--- config.mk ---
export PLATFORM = ihp-sg13g2
export DESIGN_NAME = mod_counter
export DESIGN_NICKNAME = d
export VERILOG_FILES = /design/src/rtl/mod_counter_pkg.sv /design/src/rtl/mod_counter_next.sv /design/src/rtl/mod_counter.sv
export SDC_FILE = /design/constraint.sdc
export NUM_CORES = 1
export LEC_CHECK = 0
export BUFFER_PORTS_ARGS = -buffer_cell sg13g2_buf_2
export CORE_AREA = 20 20 83 86
export CTS_BUF_LIST = sg13g2_buf_4 sg13g2_buf_8
export DETAILED_ROUTE_END_ITERATION = 16
export DIE_AREA = 0 0 103 106
export PLACE_DENSITY = 0.57
export SLEW_MARGIN = 25
export SYNTH_ARGS = -nofsm -noshare
export SYNTH_HDL_FRONTEND = slang
export SYNTH_HIERARCHICAL = 1
export SYNTH_SLANG_ARGS = --single-unit
--- constraint.sdc ---
create_clock -name clk -period 1.53 [get_ports clk]
set_clock_uncertainty 0.2 [all_clocks]
set_input_delay 0.153 -clock clk [delete_from_list [all_inputs] [get_ports clk]]
set_output_delay 0.153 -clock clk [all_outputs]
set_load 0.02 [all_outputs]
--- src/rtl/mod_counter_pkg.sv ---
// Shared constants for the modulo counter: count direction and boundary mode.
package mod_counter_pkg;

    // Value of the 'up' input for each count direction
    localparam logic DIR_DOWN = 1'b0;
    localparam logic DIR_UP   = 1'b1;

    // Boundary behaviour selected by the SATURATE parameter
    localparam int MODE_WRAP = 0;
    localparam int MODE_SAT  = 1;

endpackage : mod_counter_pkg

--- src/rtl/mod_counter_next.sv ---
// Combinational next-count logic: computes the value the counter moves to on an
// enabled count, and whether that count hits the range boundary.
module mod_counter_next
    import mod_counter_pkg::*;
#(
    parameter int WIDTH    = 4,
    parameter int SATURATE = MODE_WRAP
) (
    input  logic [WIDTH-1:0] result,
    input  logic [WIDTH-1:0] limit,
    input  logic             up,
    output logic [WIDTH-1:0] next_result,
    output logic             boundary_event
);

    localparam bit SAT_MODE = (SATURATE == MODE_SAT);

    // Next value for an enabled count; boundary handling depends on the mode
    always_comb begin
        next_result    = result;
        boundary_event = 1'b0;
        if (limit == '0) begin
            // Degenerate single-value range: every count sits on the boundary
            boundary_event = 1'b1;
            next_result    = '0;
        end else if (up == DIR_UP) begin
            if (result < limit) begin
                next_result = result + WIDTH'(1);
            end else begin
                // At or above the limit (limit may have just been lowered)
                boundary_event = 1'b1;
                next_result    = SAT_MODE ? limit : '0;
            end
        end else begin
            if (result == '0) begin
                boundary_event = 1'b1;
                next_result    = SAT_MODE ? '0 : limit;
            end else if (result > limit) begin
                // Limit dropped below the count: pull back into range quietly
                next_result = limit;
            end else begin
                next_result = result - WIDTH'(1);
            end
        end
    end

endmodule : mod_counter_next

--- src/rtl/mod_counter.sv ---
// Parametrised up/down modulo counter with load, enable, wrap/saturate
// boundary handling, a terminal-count pulse and a sticky overflow flag.
module mod_counter
    import mod_counter_pkg::*;
#(
    parameter int          WIDTH     = 4,
    parameter int unsigned RESET_VAL = 0,
    parameter int          SATURATE  = MODE_WRAP
) (
    input  logic             clk,
    input  logic             rst,
    input  logic             en,
    input  logic             up,
    input  logic             load,
    input  logic [WIDTH-1:0] load_val,
    input  logic [WIDTH-1:0] limit,
    input  logic             clr_ovf,
    output logic [WIDTH-1:0] result,
    output logic             tc,
    output logic             ovf
);

    localparam logic [WIDTH-1:0] RESET_COUNT = WIDTH'(RESET_VAL);

    logic [WIDTH-1:0] result_reg;
    logic             tc_reg;
    logic             ovf_reg;

    logic [WIDTH-1:0] count_next;
    logic             boundary_event;
    logic [WIDTH-1:0] load_clamped;
    logic             count_boundary;

    mod_counter_next #(
        .WIDTH    (WIDTH),
        .SATURATE (SATURATE)
    ) u_next (
        .result         (result_reg),
        .limit          (limit),
        .up             (up),
        .next_result    (count_next),
        .boundary_event (boundary_event)
    );

    // Loaded values are clamped into the current count range
    assign load_clamped   = (load_val > limit) ? limit : load_val;
    // A boundary only counts when a count actually happens (load has priority)
    assign count_boundary = en && !load && boundary_event;

    // Count register and terminal-count pulse: load > enable > hold
    always_ff @(posedge clk or posedge rst) begin
        if (rst) begin
            result_reg <= RESET_COUNT;
            tc_reg     <= 1'b0;
        end else if (load) begin
            result_reg <= load_clamped;
            tc_reg     <= 1'b0;
        end else if (en) begin
            result_reg <= count_next;
            tc_reg     <= boundary_event;
        end else begin
            tc_reg     <= 1'b0;
        end
    end

    // Sticky overflow: a boundary event wins over a simultaneous clear
    always_ff @(posedge clk or posedge rst) begin
        if (rst) begin
            ovf_reg <= 1'b0;
        end else if (count_boundary) begin
            ovf_reg <= 1'b1;
        end else if (clr_ovf) begin
            ovf_reg <= 1'b0;
        end
    end

    assign result = result_reg;
    assign tc     = tc_reg;
    assign ovf    = ovf_reg;

endmodule : mod_counter

# [Word level (Yosys, flattened, before mapping)]
# Index checks and enable logic that the tools add are counted.
[totals] reg_bits=6 input_bits=14 output_inout_bits=6 elab_cells=31
[classes] add_sub_neg=2 n_lt_le_gt_ge=3 mux=16 reduce_logical=7
[op_table] cell="$mux 4" count=8
[op_table] cell="$gt 4x4->1" count=2
[op_table] cell="$logic_not 4->1" count=2
[op_table] cell="$mux 1" count=8
[op_table] cell="$add 4x1->4 const B" count=1
[op_table] cell="$lt 4x4->1" count=1
[op_table] cell="$reduce_bool 2->1" count=2
[op_table] cell="$sub 4x1->4 const B" count=1
[op_table] cell="$logic_and 1x1->1" count=2
[op_table] cell="$logic_not 1->1" count=1

# [Longest topological paths before layout]
# Gate-level depths: netlist (run 1).
[logic_depth] depth_word=7 mapped_depth=10 ltp_nobuf=9

# [Cells and area by module]
# The synthesis (run 1) kept the hierarchy.
[modules_own_cells] mod="mod_counter" instances=1 cells_per_inst=50 area_per_inst_um2=714.8 seq_area_each_um2=293.9
[modules_own_cells] mod="mod_counter_next" instances=1 cells_per_inst=63 area_per_inst_um2=665.8 seq_area_each_um2=0.0

# [Least setup slack after synthesis (run 1)]
# OpenSTA, ideal clock, no wires.
[synth_timing] kind="register -> register" start="register result_reg[1] (netlist: result[1])" end="register result_reg[0] (netlist: result[0])" setup_ps=138 t_arrival_ps=1200 required_time_ps=1192 setup_slack_ps=-8 path_stages_with_launch=10 n_path_buf=0 period_less_slack_ps=1538 cell_sequence="dfrbpq_1 xnor2_1 nand3b_1 or4_2 nand2b_1 nand2_1 o21ai_1 nand2b_1 o21ai_1 a221oi_1"
[synth_between] elab_chain_cells=7 word_cells_on_any_way=10 classes_between="order compare (2); mux (7); reduce/logical (1)"
[synth_lines] item="start: declaration" line="mod_counter.sv:25" rtl="logic [WIDTH-1:0] result_reg;"
[synth_lines] item="start signal: assignment" line="mod_counter.sv:56" rtl="result_reg <= load_clamped;"
[synth_lines] item="start signal: assignment" line="mod_counter.sv:59" rtl="result_reg <= count_next;"
[synth_lines] item="$gt 4x4->1" line="mod_counter_next.sv:38" rtl="end else if (result > limit) begin"
[synth_lines] item="$mux 4" line="mod_counter_next.sv:38"
[synth_lines] item="$mux 4" line="mod_counter_next.sv:35" rtl="if (result == '0) begin"
[synth_lines] item="$mux 4 (*)" line="mod_counter_next.sv:26" rtl="end else if (up == DIR_UP) begin"
[synth_lines] item="$mux 4 (*)" line="mod_counter_next.sv:22" rtl="if (limit == '0) begin"
[synth_lines] item="net count_next[0]" line="mod_counter.sv:29" rtl="logic [WIDTH-1:0] count_next;"
[synth_lines] item="$mux 4 (*)" line="mod_counter.sv:58" rtl="end else if (en) begin"
[synth_lines] item="$mux 4 (*)" line="mod_counter.sv:55" rtl="end else if (load) begin"
# Mark *: on every way through the listed nets, which the timed path passes. The rest lies on a longest branch. The select of a mux whose other input is x is not followed.
# A chain may end at the register's enable or synchronous reset.

# [Worst setup path in the final report (run 1)]
[layout_timing] start="register result_reg[0] (netlist: result[0])" end="register result_reg[0] (netlist: result[0])"
[layout_between] elab_chain_cells=7 word_cells_on_any_way=12 classes_between="add/sub (2); order compare (2); mux (7); reduce/logical (1)"
[layout_lines] item="$sub 4x1->4 / $gt 4x4->1 (equally long branches)" line="mod_counter_next.sv:42, mod_counter_next.sv:38"
[layout_lines] item="$mux 4" line="mod_counter_next.sv:38"
[layout_lines] item="$mux 4" line="mod_counter_next.sv:35"
[layout_lines] item="$mux 4 (*)" line="mod_counter_next.sv:26"
[layout_lines] item="$mux 4 (*)" line="mod_counter_next.sv:22"
[layout_lines] item="net count_next[0]" line="mod_counter.sv:29"
[layout_lines] item="$mux 4 (*)" line="mod_counter.sv:58"
[layout_lines] item="$mux 4 (*)" line="mod_counter.sv:55"
# Marked as above.

==> out/metrics.csv, run 1 <==
stage,metric,value,unit
outcome,status,"finished, final reports clean",
worst_hold_path,Hold Path Origin,en,
worst_setup_path,worst path bufs/invs,1,
synthesis,largest area contributor in the netlist,dfrbpq_1,
clock_tree,CTS Sinks,6,
clock_tree,Longest Clk Path Bufs,2,
global_routing,GR Util Metal4,0,%
die,width of the die,103,um
worst_setup_path,FF-to-FF End,result[0],
worst_setup_path,Reg2Reg Depth,10,
clock_tree,clk root buf,buf_4,
routing,antenna-violating nets left,0,
clock_tree,Worst-path clk slew,0.03,ns
global_routing,GR Util All Layers,4.31,%
worst_setup_path,crit path launch type,flop,
placed_design,DPL Wire Length,2660,um
worst_hold_path,Worst Hold Depth,3,
pwr,power density over the cells,383,mW/mm2
timing,Hold WS,0.0417,ns
timing,Worst Max-Slew Pin Slew,0.199,ns
worst_setup_path,Slowest cell on crit path,dfrbpq_2,
routing,vias per cell,5.61,
synthesis,YS warnings,4,
synthesis,Mapped Nets,127,
worst_setup_path,Crit path arrival time,1.33,ns
global_routing,first-pass GRT wire length,5460,um
worst_setup_path,Critical Path End Type,flop,
pwr,Lkg Pwr,132,nW
die,Core ar.,0.00377,mm2
die,I/O Pins,20,
cells_and_area,max reg flops,4,
worst_setup_path,reg2reg setup slack,0.02,ns
global_routing,total gr overflow,0,
worst_setup_path,crit-path leading delay family,compound AO/OA/AOI/OAI gates,
timing,fin crit period,1.51,ns
worst_setup_path,"critical path fanouts, max",5,
global_routing,largest net degree at the start of global routing,9,
clock_tree,TritonCTS clock tree,done,
worst_setup_path,Reg-to-Reg Start,result[0],
global_routing,initial antenna violation count,0,
global_routing,gr busiest metal,Metal2,
routing,final wirelength,3250,um
global_routing,number of global-route vias before repair,938,
global_routing,Metal2 Usage GRT,11.4,%
timing,pins over their fanout limit,0,
cells_and_area,diode count,0,
timing,Fin. Hold Viols,0,
synthesis,Syn Area/Cell,12.2,um2
timing,f_max,0.663,GHz
routing,DRC,0,
cells_and_area,Area Growth Syn to Fin,30.7,%
placed_design,Final Wtd Congestion,0.520,
timing,Final Max Tran Viols,0,
placed_design,I/O Buffers,19,
clock_tree,CTS Buf Count,3,
die,Die ar.,0.0109,mm2
cells_and_area,design area,0.00181,mm2
routing,wire per inst,20.2,um
synthesis,synthesized flop and latch total,6,
worst_setup_path,cell chain of the critical path,nor2b_2 -> o21ai_1 -> nand4_1 -> buf_2 -> a21oi_2 -> nor2_1 -> o21ai_1 -> nand2b_1 -> o21ai_1 -> a221oi_1,
pwr,Max VDD drop,1.88,mV
synthesis,register area share after synthesis,21.3,%
worst_setup_path,critical path type,reg2reg,
synthesis,"top cells by area, synth","dfrbpq_1 (21%), o21ai_1 (9.2%), nand2_1 (6.8%)",
die,Die Y,106,um
global_routing,GR Util Metal3,6.58,%
placed_design,dpl cell area,0.00165,mm2
clock_tree,H-tree depth,1,
timing,post-route worst setup slack,0.0221,ns
placed_design,pre-CTS setup slack,-0.0341,ns
worst_setup_path,cell mode on critical path,o21ai_1,
synthesis,distinct cell type count after synthesis,27,
synthesis,Synth top area share,21.3,%
worst_setup_path,max incr delay on CP,0.21,ns
timing,RSZ-0062 raised after global routing,true,
worst_hold_path,Worst Hold End,tc,
routing,DR pass1 iterations,4,
worst_setup_path,CP Data Required Time,1.35,ns
synthesis,synthesized instance count,113,
timing,fin crit share,98.6,%
die,Core Rows,16,
flow_run,max-cap viol count,0,
timing,final setup fails,0,
cells_and_area,layout cell share with drive strength beyond 1,24.2,%
cells_and_area,final net count,176,
cells_and_area,Final Core Density,47.8,%
die,Initial Utilization,36.6,%
worst_hold_path,Hold/Removal Path Class,in2reg,
timing,Max-slew headroom,92.1,%
worst_setup_path,critical path startpoint,result[0],
routing,Iter 0 DRT Violations,31,
routing,via count,903,
synthesis,Mapped Area,0.00138,mm2
clock_tree,clock latency on the worst-skew pair,0.16,ns
die,Well Taps,0,
Yosys cell counts:
cell,n
a21o_1,3
inv_1,9
nor2b_2,1
nand3_1,3
nor2b_1,6
or4_2,1
nor2_1,8
mux2_1,3
a221oi_1,2
or3_2,2
and2_1,4
dfrbpq_1,6
nand4_1,1
nor4_1,2
or3_1,2
a21oi_1,7
a21oi_2,1
xnor2_1,5
nand2_1,13
xor2_1,1
nand3b_1,1
o21ai_1,14
nor4_2,1
nand2b_1,8
buf_8,2
nand2b_2,2
a22oi_1,5
cell usage in the layout, fill, tap and decap left out, types with 2 or more instances in the layout:
master,count
a221oi_1,2
dfrbpq_1,3
or3_1,2
and2_1,3
inv_1,9
a21o_1,3
nand2b_1,8
dfrbpq_2,3
nor4_2,2
mux2_1,3
buf_4,3
a22oi_1,5
nor2_1,8
nand2b_2,2
buf_1,22
dlygate4sd3_1,3
a21oi_1,7
xnor2_1,5
buf_2,21
or3_2,2
nor2b_1,6
nand2_1,12
o21ai_1,14
nand3_1,3
report_power, final:
part / total [mW] / switching (mW) / internal, mW
Combinational: 0.326 / 0.170 / 0.156
Clock: 0.108 / 0.0343 / 0.0732
Sequential: 0.258 / 0.0146 / 0.243
Total: 0.692 / 0.219 / 0.473
layer usage:
layer   part of all wire [%]  vias up  routed length (um)
Metal4                  0.77        0                  25
Metal1                     -      494                   -
Metal2                    56      404                1810
Metal5                     0        -                   0
Metal3                    44        5                1420
stage by stage:
stage | std cells | power (mW) | setup TNS, ns
floorplan | 113 | 0.468 | 0
global placement | 149 | 0.555 | -0.0382
detailed placement | 149 | 0.557 | -0.0341
CTS | 159 | 0.679 | 0
global route | 161 | 0.738 | -0.245
finish | 161 | 0.692 | 0
tightest hold or removal path, delay by kind of cell:
kind | cells | cell delay (ns)
AND/OR/NAND/NOR | 2 | 0.11
buffers and inverters | 1 | 0.10
what timing repair did:
item	CTS	global route
hold buffers	3	0
gates cloned	0	0
endpoints found under the hold margin	4	0
resized for setup	2	4
endpoints found under the setup margin	1	4
pin swaps	2	12
setup buffers	3	2
cell type report:
class	count	area, um2
clock inverter	1	5.44
clock buffer	3	43.5
fill	235	1970
sequential	6	299
inverter	9	50.8
timing repair buffer	46	399
multi-input combinational	96	1010
kinds of logic (layout without fill, tap and decap cells):
logic type / count (synthesis) / after routing / synth area share (%)
AOI/OAI and AO/OA: 32 / 32 / 23.6
and+or+nand+nor: 55 / 55 / 37.9
buffers and inverters: 11 / 59 / 6.97
muxes: 3 / 3 / 3.94
DFF: 6 / 6 / 21.3
xor gates and xnor gates: 6 / 6 / 6.31
worst max-delay path by stage:
stage                      endpoint  slack [ns]  cells after the start
after global placement    result[0]       -0.04                     11
final                     result[0]        0.02                     10
after CTS                 result[0]       0.001                      9
after floorplan           result[0]       0.002                     10
after detailed placement  result[0]       -0.03                     10
after global routing      result[0]       -0.07                     10
(Power assumes the default switching activity.)
==> run 2, diff against run 1 <==
- PLACE_DENSITY: 0.57 -> 0.55
- clock period: 1.53 -> 1.86 ns (I/O delays scaled with it)
==> run 2 against run 1 <==
Global-route usage decreased by 0.16 points. Register-to-register slack gained 0.22 ns. Maximum frequency shrank 7.0%. Largest cell class unchanged. Wire length shrank 6.0%.
==> out/metrics.csv, run 2 (synthesis results as in run 1) <==
stage,metric,value,unit,change
die,I/O Pins,20,,unchanged
worst_setup_path,reg2reg setup slack,0.24,ns,was 0.02 ns
cells_and_area,layout cell share with drive strength beyond 1,22.3,%,was 24.2%
clock_tree,H-tree depth,1,,unchanged
cells_and_area,most frequent cells in the layout,"buf_2 (20), o21ai_1 (14), nand2_1 (13)",,"was buf_1 (22), buf_2 (21), o21ai_1 (14)"
clock_tree,Worst-path clk slew,0.03,ns,about the same
worst_setup_path,crit path launch type,flop,,unchanged
clock_tree,CTS Sinks,6,,unchanged
global_routing,first-pass GRT wire length,5250,um,was 5460 um
cells_and_area,non-filler instance count after layout,139,,was 161
clock_tree,CTS Buf Count,3,,unchanged
routing,wire per inst,22.0,um,was 20.2 um
clock_tree,clock latency on the worst-skew pair,0.16,ns,about the same
die,Core ar.,0.00377,mm2,unchanged
placed_design,Final Wtd Congestion,0.548,,was 0.520
timing,Max-slew headroom,88.6,%,was 92.1%
cells_and_area,number of fill cells,259,,was 235
routing,via count,848,,was 903
global_routing,GR Util Metal4,0,%,unchanged
flow_run,max-cap viol count,0,,unchanged
worst_setup_path,cell chain of the critical path,xnor2_1 -> nand3b_1 -> nor2_1 -> a21oi_2 -> or3_2 -> a22oi_1 -> mux2_1 -> nand2_1 -> o21ai_1,,was nor2b_2 -> o21ai_1 -> nand4_1 -> buf_2 -> a21oi_2 -> nor2_1 -> o21ai_1 -> nand2b_1 -> o21ai_1 -> a221oi_1
clock_tree,Longest Clk Path Bufs,2,,unchanged
routing,DRT Metal2 WL,1570,um,was 1810 um
global_routing,GR Util All Layers,4.14,%,was 4.31%
die,Die Y,106,um,unchanged
clock_tree,Post-CTS Setup Repair Bufs,0,,was 3
die,Initial Utilization,36.6,%,unchanged
worst_setup_path,Crit path arrival time,1.45,ns,was 1.33 ns
die,width of the die,103,um,unchanged
cells_and_area,max reg flops,4,,unchanged
placed_design,pre-CTS setup slack,0.233,ns,was -0.0341 ns
routing,Metal4 wire len,25,um,unchanged
pwr,Lkg Pwr,139,nW,was 132 nW
worst_setup_path,Slowest cell on crit path,dfrbpq_1,,was dfrbpq_2
pwr,Max VDD drop,2.27,mV,was 1.88 mV
outcome,status,"finished, final reports clean",,unchanged
timing,RSZ-0062 raised after global routing,false,,was true
placed_design,I/O Buffers,19,,unchanged
placed_design,DPL Wire Length,2560,um,was 2660 um
cells_and_area,design area,0.00159,mm2,was 0.00181 mm2
worst_setup_path,critical path type,reg2reg,,unchanged
timing,fin crit period,1.62,ns,was 1.51 ns
global_routing,largest net degree at the start of global routing,9,,unchanged
clock_tree,post-CTS resize count,0,,was 2
clock_tree,TritonCTS clock tree,done,,unchanged
routing,final wirelength,3060,um,was 3250 um
worst_setup_path,Critical Path End Type,flop,,unchanged
timing,Hold WS,0.0111,ns,was 0.0417 ns
cells_and_area,Multi-input gate area,991,um2,was 0.00101 mm2
timing,final setup fails,0,,unchanged
global_routing,GR Util Metal3,6.75,%,was 6.58%
worst_hold_path,Hold/Removal Path Class,in2reg,,unchanged
cells_and_area,"commonest non-fill, non-tap cell in the layout",buf_2,,was buf_1
timing,f_max,0.617,GHz,was 0.663 GHz
global_routing,gr busiest metal,Metal2,,unchanged
routing,DR pass1 iterations,4,,unchanged
timing,fin crit share,87.2,%,was 98.6%
timing,pins over their fanout limit,0,,unchanged
die,Die ar.,0.0109,mm2,unchanged
timing,Fin. Hold Viols,0,,unchanged
timing,Final Max Tran Viols,0,,unchanged
cells_and_area,Area Growth Syn to Fin,15.5,%,was 30.7%
timing,Worst Max-Slew Pin Slew,0.286,ns,was 0.199 ns
pwr,power density over the cells,331,mW/mm2,was 383 mW/mm2
routing,antenna-violating nets left,0,,unchanged
worst_setup_path,"critical path fanouts, max",6,,was 5
placed_design,# placed instances,136,,was 149
clock_tree,clk root buf,buf_4,,unchanged
timing,post-route worst setup slack,0.239,ns,was 0.0221 ns
worst_setup_path,max incr delay on CP,0.26,ns,was 0.21 ns
die,Core Rows,16,,unchanged
pwr,Total Power,0.529,mW,was 0.692 mW
clock_tree,hold_buf cts,0,,was 3
routing,DRC,0,,unchanged
cells_and_area,Final Core Density,42.3,%,was 47.8%
cells_and_area,FF+latch area,294,um2,was 299 um2
timing,Sum Neg Setup Slack,0,ns,unchanged
global_routing,total gr overflow,0,,unchanged
cells_and_area,diode count,0,,unchanged
placed_design,dpl cell area,0.00155,mm2,was 0.00165 mm2
die,Well Taps,0,,unchanged
global_routing,Metal2 Usage GRT,10.3,%,was 11.4%
routing,vias per cell,6.10,,was 5.61
cells_and_area,final net count,155,,was 176
global_routing,initial antenna violation count,0,,unchanged
routing,DR WL Metal3,1470,um,was 1420 um
routing,Iter 0 DRT Violations,45,,was 31
global_routing,number of global-route vias before repair,923,,was 938
worst_setup_path,CP Data Required Time,1.69,ns,was 1.35 ns
-- run 2: cell count changes in the layout (fill, tap and decap cells not counted) --
cell	delta
buf_2	-1
dfrbpq_2	-3
and2_1	+1
and2_2	-1
nor4_1	+1
nand2_1	+1
dfrbpq_1	+3
inv_2	-1
nor4_2	-1
buf_1	-17
dlygate4sd3_1	-3
nand2_2	-1
-- run 2: path summary, 6_finish.rpt --
| kind | startpoint | end | cells past startpoint |
|---|---|---|---|
| setup / recovery | result[1] | result[2] | 9 |
| min in group asynchronous | rst | result[1] | 2 |
| max in group asynchronous | rst | tc | 2 |
| setup reg to reg | result[1] | result[2] | 9 |
| hold reg to reg | ovf | ovf | 2 |
| hold / removal | load | tc | 2 |
-- run 2: cell type report --
class                   instances  area share [%]
multi-input cells              96            62.1
inverters                       9            3.07
flip-flops and latches          6            18.4
clock buffers                   3            2.73
repair buffers                 25            13.7
-- run 2: where the power goes --
group,switching [mW],total (mW),internal [mW]
combinational,0.116,0.220,0.104
sequential,0.0222,0.219,0.197
clock,0.0306,0.0894,0.0587
-- run 2: worst max-delay path: cells and delay by family (launching register included) --
family	cells	cell delay, ns
simple gates	4	0.53
flops	1	0.26
compound gates	3	0.25
xor+xnor	1	0.13
mux	1	0.12
-- run 2: per-layer routing --
metal	up-vias	part of all wire, %
Metal1	449	-
Metal2	388	51
Metal3	11	48
Metal4	0	0.82
Metal5	-	0
==> run 3, diff against run 2 <==
- PLACE_DENSITY: 0.55 -> 0.6
- clock period: 1.86 -> 1.54 ns (I/O delays scaled with it)
==> run 3 against run 2 <==
Worst setup slack worse by 0.18 ns. Sequential power up 18%. Highest routed layer unchanged. Total power up 26%. Flip-flop and latch count unchanged. Global-route usage down 0.19 points. Combinational power up 39%. Design area up 9.3%. First-iteration DRC count down 33%. Count of clock-buffer cells in the layout unchanged. Critical endpoint unchanged.
==> out/metrics.csv, run 3 (synthesis results as in run 1) <==
stage,metric,value,unit,change
outcome,status,"finished, final reports clean",,unchanged
timing,post-route worst setup slack,0.0626,ns,was 0.239 ns
worst_setup_path,critical path startpoint,result[2],,was result[1]
placed_design,pre-CTS setup slack,0.000255,ns,was 0.233 ns
clock_tree,clk root buf,buf_4,,unchanged
cells_and_area,most frequent cells in the layout,"buf_2 (22), buf_1 (17), o21ai_1 (14)",,"was buf_2 (20), o21ai_1 (14), nand2_1 (13)"
worst_hold_path,Worst Hold Depth,3,,was 2
clock_tree,Longest Clk Path Bufs,2,,unchanged
routing,final wirelength,3120,um,was 3060 um
die,width of the die,103,um,unchanged
routing,DR pass1 iterations,4,,unchanged
worst_setup_path,FF-to-FF End,result[2],,unchanged
worst_setup_path,Critical Path End Type,flop,,unchanged
clock_tree,CTS Buf Count,3,,unchanged
die,Well Taps,0,,unchanged
die,Die ar.,0.0109,mm2,unchanged
cells_and_area,layout cell share with drive strength beyond 1,24.5,%,was 22.3%
clock_tree,clock latency on the worst-skew pair,0.15,ns,was 0.16 ns
die,Core Rows,16,,unchanged
die,Core ar.,0.00377,mm2,unchanged
die,I/O Pins,20,,unchanged
timing,fin crit share,95.9,%,was 87.2%
cells_and_area,Final Core Density,46.2,%,was 42.3%
cells_and_area,final net count,171,,was 155
worst_setup_path,Reg2Reg Depth,9,,unchanged
worst_setup_path,critical path type,reg2reg,,unchanged
timing,pins over their fanout limit,0,,unchanged
routing,DRC,0,,unchanged
worst_hold_path,Hold Path Origin,load_val[3],,was load
worst_setup_path,reg2reg setup slack,0.06,ns,was 0.24 ns
global_routing,GR Util All Layers,3.95,%,was 4.14%
timing,Hold WS,0.00868,ns,was 0.0111 ns
timing,final setup fails,0,,unchanged
routing,antenna-violating nets left,0,,unchanged
timing,Fin. Hold Viols,0,,unchanged
global_routing,number of global-route vias before repair,890,,was 923
worst_setup_path,CP Data Required Time,1.36,ns,was 1.69 ns
cells_and_area,Area Growth Syn to Fin,26.3,%,was 15.5%
flow_run,max-cap viol count,0,,unchanged
timing,RSZ-0062 raised after global routing,true,,was false
routing,wire per inst,20.2,um,was 22.0 um
routing,vias per cell,5.63,,was 6.10
clock_tree,Worst-path clk slew,0.03,ns,about the same
global_routing,initial antenna violation count,0,,unchanged
clock_tree,CTS Sinks,6,,unchanged
pwr,Max VDD drop,6.74,mV,was 2.27 mV
routing,via count,872,,was 848
timing,Sum Neg Setup Slack,0,ns,unchanged
pwr,power density over the cells,382,mW/mm2,was 331 mW/mm2
worst_setup_path,Crit path arrival time,1.30,ns,was 1.45 ns
worst_hold_path,Hold/Removal Path Class,in2reg,,unchanged
timing,f_max,0.677,GHz,was 0.617 GHz
timing,fin crit period,1.48,ns,was 1.62 ns
worst_setup_path,crit path launch type,flop,,unchanged
routing,Iter 0 DRT Violations,30,,was 45
die,Initial Utilization,36.6,%,unchanged
cells_and_area,diode count,0,,unchanged
placed_design,I/O Buffers,19,,unchanged
global_routing,first-pass GRT wire length,5000,um,was 5250 um
timing,Max-slew headroom,91.3,%,was 88.6%
placed_design,Final Wtd Congestion,0.535,,was 0.548
pwr,Lkg Pwr,132,nW,was 139 nW
worst_setup_path,"critical path fanouts, max",6,,unchanged
pwr,Total Power,0.667,mW,was 0.529 mW
worst_setup_path,Reg-to-Reg Start,result[2],,was result[1]
timing,Worst Max-Slew Pin Slew,0.217,ns,was 0.286 ns
die,Die Y,106,um,unchanged
global_routing,largest net degree at the start of global routing,9,,unchanged
placed_design,DPL Wire Length,2670,um,was 2560 um
clock_tree,H-tree depth,1,,unchanged
clock_tree,TritonCTS clock tree,done,,unchanged
cells_and_area,"commonest non-fill, non-tap cell in the layout",buf_2,,unchanged
global_routing,total gr overflow,0,,unchanged
timing,Final Max Tran Viols,0,,unchanged
cells_and_area,max reg flops,4,,unchanged
worst_hold_path,Worst Hold End,result[3],,was tc
-- run 3: cell types whose count changed in the layout (fill, tap and decap cells not counted) --
cell / previous run / this run
buf_1: 5 / 17
dfrbpq_1: 6 / 2
dfrbpq_2: 0 / 4
buf_2: 20 / 22
dlygate4sd3_1: 0 / 2
nand2_1: 13 / 12
nand2_2: 0 / 1
-- run 3: critical path: stages (launching register included) --
cell      delay (ns)
dfrbpq_2        0.21
inv_1           0.06
o21ai_1         0.08
a22oi_1         0.16
a21oi_2         0.14
or3_2           0.20
a22oi_1         0.10
mux2_1          0.12
nand2_1         0.05
o21ai_1         0.04
-- run 3: repair_timing --
action / CTS / global route
resized for setup: 1 / 6
hold buffers: 2 / 0
setup buffers: 0 / 2
pin swaps: 0 / 10
endpoints found under the setup margin: 1 / 4
endpoints found under the hold margin: 3 / 0
-- run 3: cell type report --
class,instances,area [um2]
fill,254,2030
multi-input combinational,96,994
timing repair buffer,41,356
clock buffer,3,43.5
inverter,9,49.0
sequential,6,301
-- run 3: how the worst max path moves through the flow --
stage	endpoint	slack, ns
6_report	result[2]	0.06
3_5_place_dp	result[0]	0.0003
5_1_grt	result[0]	-0.07
2_1_floorplan	result[0]	0.002
3_3_place_gp	result[1]	0.003
4_1_cts	result[2]	0.003
-- run 3: report_power, final --
part	internal (mW)	total, mW	switching [mW]
clock network	0.0708	0.103	0.0322
logic	0.147	0.306	0.159
registers	0.242	0.258	0.0154
-- run 3: per-layer routing --
layer	up-vias	wire [um]	part of all wire (%)	GRT usage (%)
Metal1	481	-	-	-
Metal2	387	1750	56	10.1
Metal3	4	1360	44	6.29
Metal4	0	13	0.42	0
Metal5	-	0	0	0
-- run 3: through the flow --
stage	area (um2)	std cells
detailed placement	1640	148
CTS	1720	153
global placement	1640	148
global route	1740	155
floorplan	1380	113
finish	1740	155
